**config.mk**
```make
export PLATFORM = ihp-sg13g2
export DESIGN_NAME = regfile_wr_arbiter
export DESIGN_NICKNAME = d
export VERILOG_FILES = /design/src/rtl/regfile_pkg.sv /design/src/rtl/decoder5to32.sv /design/src/rtl/regfile_wr_arbiter.sv
export SDC_FILE = /design/constraint.sdc
export NUM_CORES = 1
export LEC_CHECK = 0
export ABC_CLOCK_PERIOD_IN_PS = 1900
export BUFFER_PORTS_ARGS = -buffer_cell sg13g2_buf_2
export CAP_MARGIN = 20
export CORE_MARGIN = 35
export CORE_UTILIZATION = 42
export CTS_CLUSTER_SIZE = 8
export DETAILED_ROUTE_END_ITERATION = 10
export GPL_TIMING_DRIVEN = 0
export PLACE_DENSITY = 0.77
export SLEW_MARGIN = 20
export SYNTH_ARGS = -nofsm -noshare
export SYNTH_HDL_FRONTEND = slang
export SYNTH_SLANG_ARGS = --single-unit
```
**constraint.sdc**
```tcl
create_clock -name clk -period 1.9 [get_ports clk]
set_clock_uncertainty 0.05 [all_clocks]
set_input_delay 0.095 -clock clk [delete_from_list [all_inputs] [get_ports clk]]
set_output_delay 0.095 -clock clk [all_outputs]
set_load 0.005 [all_outputs]
```
**src/rtl/regfile_pkg.sv**
```systemverilog
// Shared constants and types for the register-file write path.
// Imported by the write-port arbiter and the address decoder.
package regfile_pkg;

  localparam int REG_ADDR_W = 5;
  localparam int REG_COUNT  = 32;
  localparam logic [REG_ADDR_W-1:0] REG_ZERO = 5'd0;
  localparam int STARVE_W   = 4;

  typedef enum logic [1:0] {
    GRANT_NONE = 2'd0,
    GRANT_P    = 2'd1,
    GRANT_M    = 2'd2
  } grant_e;

endpackage

```
**src/rtl/decoder5to32.sv**
```systemverilog
// Existing 5-to-32 one-hot address decoder shared by register-file logic.
// Purely combinational: exactly one output bit is set for every address.
module decoder5to32
  import regfile_pkg::*;
(
  input  logic [REG_ADDR_W-1:0] i_addr,
  output logic [REG_COUNT-1:0]  o_dec
);

  always_comb begin
    o_dec = '0;
    o_dec[i_addr] = 1'b1;
  end

endmodule

```
**src/rtl/regfile_wr_arbiter.sv**
```systemverilog
// Arbitrates the single register-file write port between the pipeline and the
// multicycle unit, registers the winner and drives the one-hot write enables.
module regfile_wr_arbiter
  import regfile_pkg::*;
#(
  parameter int DATA_W     = 32,
  parameter int STARVE_MAX = 3
) (
  input  logic                  clk,
  input  logic                  rst,
  input  logic                  p_valid,
  output logic                  p_ready,
  input  logic [REG_ADDR_W-1:0] p_addr,
  input  logic [DATA_W-1:0]     p_data,
  input  logic                  m_valid,
  output logic                  m_ready,
  input  logic [REG_ADDR_W-1:0] m_addr,
  input  logic [DATA_W-1:0]     m_data,
  output logic                  rf_wvalid,
  output logic [REG_ADDR_W-1:0] rf_waddr,
  output logic [DATA_W-1:0]     rf_wdata,
  output logic [REG_COUNT-1:0]  rf_we,
  output logic [15:0]           stall_cnt
);

  localparam logic [STARVE_W-1:0] STARVE_LIM = STARVE_W'(STARVE_MAX);

  logic [STARVE_W-1:0]   r_starve;
  logic                  r_wvalid;
  logic [REG_ADDR_W-1:0] r_waddr;
  logic [DATA_W-1:0]     r_wdata;
  logic [15:0]           r_stall;

  grant_e                w_grant;
  logic [REG_ADDR_W-1:0] w_addr;
  logic [DATA_W-1:0]     w_data;
  logic                  w_stall;
  logic [REG_COUNT-1:0]  w_dec;

  // Pipeline wins by default; a starved multicycle request takes the cycle.
  always_comb begin
    w_grant = GRANT_NONE;
    if (!rst) begin
      if (m_valid && (!p_valid || (r_starve == STARVE_LIM))) begin
        w_grant = GRANT_M;
      end else if (p_valid) begin
        w_grant = GRANT_P;
      end
    end
  end

  assign p_ready = (w_grant == GRANT_P);
  assign m_ready = (w_grant == GRANT_M);
  assign w_addr  = m_ready ? m_addr : p_addr;
  assign w_data  = m_ready ? m_data : p_data;
  assign w_stall = (p_valid && !p_ready) || (m_valid && !m_ready);

  always_ff @(posedge clk or posedge rst) begin
    if (rst) begin
      r_starve <= '0;
      r_stall  <= '0;
    end else begin
      r_starve <= (m_valid && !m_ready) ? r_starve + 1'b1 : '0;
      if (w_stall && (r_stall != 16'hFFFF)) begin
        r_stall <= r_stall + 16'd1;
      end
    end
  end

  // Address and data hold across idle cycles; only the valid flag drops.
  always_ff @(posedge clk or posedge rst) begin
    if (rst) begin
      r_wvalid <= 1'b0;
      r_waddr  <= '0;
      r_wdata  <= '0;
    end else begin
      r_wvalid <= p_ready || m_ready;
      if (p_ready || m_ready) begin
        r_waddr <= w_addr;
        r_wdata <= w_data;
      end
    end
  end

  decoder5to32 u_dec (
    .i_addr (r_waddr),
    .o_dec  (w_dec)
  );

  assign rf_wvalid = r_wvalid;
  assign rf_waddr  = r_waddr;
  assign rf_wdata  = r_wdata;
  assign rf_we     = w_dec & {REG_COUNT{r_wvalid && (r_waddr != REG_ZERO)}};
  assign stall_cnt = r_stall;

endmodule

```
==> out/results.ini, run 1 <==
[status]
status=complete, but fails checks
violations=max-fanout violations

[pwr]
clock_power_share_pct=27.9
ir_worst_vdd_v=0.00615
switchingPower_mw=0.746
power_frac_seq_pct=54.3
sw_frac_of_total_pct=20.6
power_mw=3.63
p_comb_share_pct=17.7
intPower_mw=2.88
leakage_nw=281
p_per_area_nw_per_um2=427

[sta]
slew_headroom_pct=89.0
hold_viol_final=0
rsz0062_at_grt=false
fmax_mhz=569
fin_ws_ps=141
setup_viol=0
post-route-min-period_ps=1760
drv_fanout=1
finalMaxSlewViolations=0
period_share_pct=92.6
final.setup.tns_ps=0
tightest_slew_ps=276

[floorplanning]
die-area_um2=32800
die_w_um=181
std_cell_rows=28
initial_utilization_pct=44.2
io_pins=166
core_area_um2=11700
tapCellCount=0
dieHeight_um=181

[clock_network]
cts_tree=built
clock_path_buffers=2
htree_levels=4
clk_pin_slew_ps=30
root_buffer=buf_4
clock-sinks=58
cts_buffers=17
clk_latency_ps=330

[drt]
drtAntennaViolNets=0
wl_per_cell_um=32.7
vias=3363
post-route-drc-count=0
drt_iter0_markers=193
wl_mm=19.6
firstDrtPassIters=4
vias_per_cell=5.61

[setup_path]
crit_type=register to output port
endpoint_kind=output port
slowest_delay_ps=200
slowest_stage=dfrbpq_1
cp-start-kind=register
cpMostUsedCell=buf_2
cp_data_required_time_ps=1750
cp_max_fo=8
path_cells=or2_1 > o21ai_1 > and3_1 > buf_1 > buf_4 > buf_2 > buf_4 > buf_2 > buf_2
arrival_ps=1610

[global_routing]
grt_max_degree=17
grt_pass1_wl_mm=27.8
grt_pass1_vias=3366
groute.usage.overall_pct=7.77
grt.overflow.total=0
antenna_found_initial=0

[min_path]
hold_class=input port to register

[layout]
n_antenna_cell=0
fin_cells=599
drive_above_1_share_pct=33.4
nets=673
area_growth_pct=63.7

[logic_synthesis]
synthesis.nets=394
ys_warn_count=1
synth.distinct_cells=27
synth_area_per_cell_um2=16.4
syn_inst=316
syn_area_um2=5190
seq_area_frac_synth_pct=54.7
ys_ff_latch=58

[placed_design]
pre_cts_slack_ps=-258
dp.cells=502
port_buffers=164
gp_congestion=0.609
dp_hpwl_mm=14.5

[flow_run]
max_cap_violations=0

cells in the final DEF, fill, tap and decap left out:
cell type / netlist / final
buf_2: 4 / 174
dlygate4sd3_1: 0 / 75
inv_1: 54 / 59
dfrbpq_1: 58 / 58
nor2_1: 56 / 56
a221oi_1: 37 / 37
and2_1: 27 / 27
buf_1: 8 / 22
buf_8: 0 / 16
nand2_1: 14 / 14
nand3_1: 9 / 9
xnor2_1: 7 / 7
a21oi_1: 5 / 5
buf_4: 3 / 5
o21ai_1: 4 / 4
nand4_1: 4 / 4
nand2b_1: 4 / 4
or2_1: 3 / 3
nor3_1: 3 / 3
mux2_1: 3 / 3
xor2_1: 3 / 3
nor2b_1: 3 / 3
inv_2: 0 / 1
and3_1: 1 / 1
or3_1: 1 / 1
a21oi_2: 1 / 1
nor4_2: 1 / 1
nor3_2: 1 / 1
mux2_2: 1 / 1
tielo: 1 / 1
kinds of logic after synthesis:
| group | share of synthesized area, % |
|---|---|
| buf+inv | 8.32 |
| mux | 1.43 |
| simple gates | 20.4 |
| other cells | 0.140 |
| xor+xnor | 2.80 |
| flops | 54.7 |
| compound gates | 12.2 |
path summary, 6_finish.rpt:
check	startpoint	end	slack [ps]	depth (start not counted)
max in group asynchronous	rst	stall_cnt[15]$_DFFE_PP0P_	1180	5
min in group asynchronous	rst	rf_wdata[9]$_DFFE_PP0P_	130	3
min	p_valid	stall_cnt[0]$_DFFE_PP0P_	20	5
max	r_starve[2]$_DFF_PP0_	m_ready	140	9
max reg2reg	r_starve[2]$_DFF_PP0_	rf_wdata[9]$_DFFE_PP0P_	180	9
min reg2reg	stall_cnt[4]$_DFFE_PP0P_	stall_cnt[4]$_DFFE_PP0P_	240	2
flip-flops by register name, indices dropped and copies added, names as in the netlist:
name and count:
rf_wdata 32, stall_cnt 16, rf_waddr 5, r_starve 4
rf_wvalid 1
final cells by class:
class	instances	area (um^2)
inverter	54	296
timing repair buffer	260	2880
sequential	58	2840
buffer	15	138
clock inverter	6	32.7
clock buffer	17	392
multi-input combinational	188	1910
tie	1	7.26
fill	518	3230
worst max-delay path: cells and delay by family, from the launching register on:
kind / cells / cell delay, ps
AOI/OAI and AO/OA: 1 / 110
buffers and inverters: 6 / 700
DFF: 1 / 200
and+or+nand+nor: 2 / 280
metal layers:
layer / wire length, um / track usage [%] / up-vias
Metal2: 10700 / 20.2 / 1589
Metal1: - / - / 1655
Metal3: 8090 / 11.5 / 119
Metal5: 0 / 0 / -
Metal4: 813 / 0.341 / 0
synthesized netlist by cell type (all sizes together):
cell / instances / share of area, %
nand4: 4 / 0.84
a221oi: 37 / 10
xor2: 3 / 0.84
tielo: 1 / 0.14
xnor2: 7 / 2.0
or3: 1 / 0.24
a21oi: 6 / 1.2
nand3: 9 / 1.6
nor2: 56 / 7.8
dfrbpq: 58 / 55
o21ai: 4 / 0.70
nand2: 14 / 2.0
nand2b: 4 / 0.70
or2: 3 / 0.52
and3: 1 / 0.24
nor2b: 3 / 0.52
buf: 15 / 2.7
mux2: 4 / 1.4
and2: 27 / 4.7
nor3: 4 / 0.84
nor4: 1 / 0.42
inv: 54 / 5.7
power by group through the flow:
stage / combinational (mW) / clock [mW] / sequential (mW)
CTS: 0.637 / 1.02 / 1.97
global route: 0.704 / 1.08 / 1.99
finish: 0.643 / 1.01 / 1.97
detailed placement: 0.497 / 0 / 1.98
global placement: 0.473 / 0 / 1.98
floorplan: 0.200 / 0 / 1.97
per-stage QoR:
stage / util, % / hold slack (ps) / instance area [um^2]
after floorplan: - / 155 / 5190
after global placement: 56.9 / 222 / 6680
after detailed placement: 58.3 / 223 / 6840
after CTS: 72.4 / 1.24 / 8500
after global routing: 72.4 / 28.3 / 8500
final: 72.4 / 20.7 / 8500
repair_timing:
action | in CTS | in global routing
gates cloned | 0 | 0
hold buffers | 75 | 0
setup buffers | 0 | 0
pin swaps | 0 | 0
endpoints found under the setup margin | 2 | 13
gates resized for setup | 4 | 5
endpoints found under the hold margin | 41 | 0
(Power assumes the default switching activity.)
==> run 2, diff against run 1 <==
--- a/config.mk
+++ b/config.mk
@@ -5,15 +5,16 @@
 export SDC_FILE = /design/constraint.sdc
 export NUM_CORES = 1
 export LEC_CHECK = 0
+export ABC_AREA = 1
 export ABC_CLOCK_PERIOD_IN_PS = 1900
 export BUFFER_PORTS_ARGS = -buffer_cell sg13g2_buf_2
 export CAP_MARGIN = 20
 export CORE_MARGIN = 35
-export CORE_UTILIZATION = 42
+export CORE_UTILIZATION = 43
 export CTS_CLUSTER_SIZE = 8
 export DETAILED_ROUTE_END_ITERATION = 10
 export GPL_TIMING_DRIVEN = 0
-export PLACE_DENSITY = 0.77
+export PLACE_DENSITY = 0.78
 export SLEW_MARGIN = 20
 export SYNTH_ARGS = -nofsm -noshare
 export SYNTH_HDL_FRONTEND = slang
==> run 2 against run 1 <==
- the run still ends with max-fanout violations unresolved
- cell area is 5.9% higher
- area after synthesis is 7.0% higher
- core utilization is 0.082 points higher
- global-route usage is 0.72 points higher
- worst setup slack worse by 38 ps
- synthesized cell count is 23% higher
- die area is 2.7% higher
- largest cell class unchanged
- highest routed layer is now Metal5
==> out/results.ini, run 2 <==
[sta]
tightest_slew_ps=255
fmax_mhz=557
finalMaxSlewViolations=0
whs_ps=64.2
hold_viol_final=0
period_share_pct=94.5
setup_viol=0
slew_headroom_pct=89.8
rsz0062_at_grt=true
final.setup.tns_ps=0
drv_fanout=1
post-route-min-period_ps=1800

[placed_design]
placed_area_um2=7240
port_buffers=164
gp_congestion=0.595
dp_hpwl_mm=15.7

[pwr]
clock_power_share_pct=27.9
switchingPower_mw=0.786
intPower_mw=2.85
ir_worst_vdd_v=0.00922
sw_frac_of_total_pct=21.6
p_per_area_nw_per_um2=404
leakage_nw=289
power_frac_seq_pct=53.6
p_comb_share_pct=18.6

[logic_synthesis]
ys_warn_count=1
ys_ff_latch=58
synthTopCellsByCount=nor2_1, dfrbpq_1, nand2_1, inv_1, nand3_1
synth_area_per_cell_um2=14.2
synthTopCellsByArea=dfrbpq_1, nor2_1, nand2_1
synth_most_common_cell=nor2_1
seq_area_frac_synth_pct=51.2
synthesis.nets=468
synth.distinct_cells=22
syn_inst=390
syn_area_um2=5550
synth.largest_area_cell=dfrbpq_1
yosys_most_used_dff=dfrbpq_1
yosysTopAreaCellShare_pct=51.2

[clock_network]
cts_buffers=17
clk_pin_slew_ps=30
root_buffer=buf_4
clk_latency_ps=330
clock_path_buffers=2
htree_levels=4
clock-sinks=58
cts_tree=built

[global_routing]
antenna_found_initial=0
grt_pass1_wl_mm=31.0
grt_pass1_vias=3874
grt_max_degree=17
groute.usage.overall_pct=8.49
grt.overflow.total=0

[floorplanning]
io_pins=166
tapCellCount=0
std_cell_rows=29
die_w_um=184
die-area_um2=33700
initial_utilization_pct=44.7
core_area_um2=12400
dieHeight_um=184

[setup_path]
slowest_delay_ps=220
reg2regPathDepth=12
endpoint_kind=register
rr_endpoint=stall_cnt[6]$_DFFE_PP0P_
path_buf_inv=3
arrival_ps=1960
crit_family=simple AND/OR/NAND/NOR gates
slowest_stage=dfrbpq_2
cpMostUsedCell=nor3_2
crit_type=register to register
rrSetupSlack_ps=100
cp-start-kind=register
cp_max_fo=8
path_cells=nand2_2 > nor3_2 > nand4_1 > nor3_2 > nand4_1 > buf_2 > nor3_2 > nand3_1 > buf_4 > buf_2 > nand3_1 > nand2_1
cp_data_required_time_ps=2070
reg2reg_from=stall_cnt[0]$_DFFE_PP0P_

[min_path]
hold_class=input port to register
min_path_cells=5
hold_end=rf_wdata[28]$_DFFE_PP0P_
hp-start=rst

[drt]
drtAntennaViolNets=0
drt_iter0_markers=267
vias=3908
wl_per_cell_um=31.9
post-route-drc-count=0
vias_per_cell=5.70
firstDrtPassIters=4
wl_mm=21.9

[layout]
final_area_um2=9010
layout_common_cells=buf_2, dlygate4sd3_1, nor2_1, inv_1, dfrbpq_1
area_growth_pct=62.2
largest_register_ff_count=32
nets=760
final_common_cell=buf_2
n_antenna_cell=0
drive_above_1_share_pct=30.2

[status]
status=complete, but fails checks
violations=max-fanout violations

[flow_run]
max_cap_violations=0

==> run 2: repair_timing <==
| item | 4_1_cts | 5_1_grt |
|---|---|---|
| pin swaps | 5 | 3 |
| resized for setup | 6 | 16 |
| setup buffers | 6 | 2 |
| hold buffers | 75 | 0 |
| endpoints found under the setup margin | 23 | 42 |
| hold endpoints to repair | 40 | 0 |
==> run 2: layout make-up <==
| type | instances | area [um^2] |
|---|---|---|
| clock buffer | 17 | 392 |
| buffer | 16 | 140 |
| clock inverter | 6 | 32.7 |
| fill | 581 | 3410 |
| sequential | 58 | 2840 |
| multi-input combinational | 261 | 2280 |
| tie | 1 | 7.26 |
| inverter | 52 | 285 |
| timing repair buffer | 275 | 3030 |
==> run 2: metrics by stage <==
| stage | cells | setup WS (ps) | total power [mW] | util, % |
|---|---|---|---|---|
| after floorplan | 390 | 183 | 2.18 | - |
| after global placement | 554 | -86.8 | 2.47 | 56.7 |
| after detailed placement | 582 | -351 | 2.50 | 58.3 |
| after CTS | 686 | 11.4 | 3.63 | 72.1 |
| after global routing | 686 | -68.1 | 3.78 | 72.5 |
| final | 686 | 104 | 3.64 | 72.5 |
==> run 2: routing by layer <==
metal | wire length, um | GRT usage, % | vias to the layer above
Metal5 | 13 | 0 | -
Metal4 | 1390 | 0.944 | 2
Metal3 | 9050 | 12.3 | 177
Metal2 | 11400 | 21.8 | 1826
Metal1 | - | - | 1903
==> run 2: how the worst max path moves through the flow <==
stage                              from                       end  slack (ps)  cells after the start
2_1_floorplan  stall_cnt[0]$_DFFE_PP0P_  stall_cnt[9]$_DFFE_PP0P_         180                     10
3_5_place_dp   stall_cnt[0]$_DFFE_PP0P_  stall_cnt[5]$_DFFE_PP0P_        -350                     11
6_report       stall_cnt[0]$_DFFE_PP0P_  stall_cnt[6]$_DFFE_PP0P_         100                     12
4_1_cts           r_starve[0]$_DFF_PP0_  stall_cnt[5]$_DFFE_PP0P_          10                     17
3_3_place_gp   stall_cnt[0]$_DFFE_PP0P_  stall_cnt[5]$_DFFE_PP0P_         -90                     10
5_1_grt           r_starve[0]$_DFF_PP0_  stall_cnt[5]$_DFFE_PP0P_         -70                     15
==> run 2: logic make-up after synthesis <==
group / after synthesis / synth area share, %
AND/OR/NAND/NOR: 195 / 28.2
buffers and inverters: 70 / 7.91
flip-flops: 58 / 51.2
AO/OA/AOI/OAI: 57 / 10.3
XOR/XNOR: 9 / 2.35
other: 1 / 0.131
==> run 2: power by group through the flow <==
stage,Sequential (mW),Clock (mW),Combinational [mW]
floorplan,1.95,0,0.234
global placement,1.95,0,0.516
detailed placement,1.96,0,0.545
CTS,1.94,1.02,0.658
global route,1.96,1.08,0.734
finish,1.95,1.01,0.676
==> run 2: worst reg2reg max path, delay by kind of cell (launching register included) <==
| kind | cells | stage delay (ps) |
|---|---|---|
| flip-flops | 1 | 220 |
| buffers and inverters | 3 | 340 |
| AND/OR/NAND/NOR | 9 | 1070 |
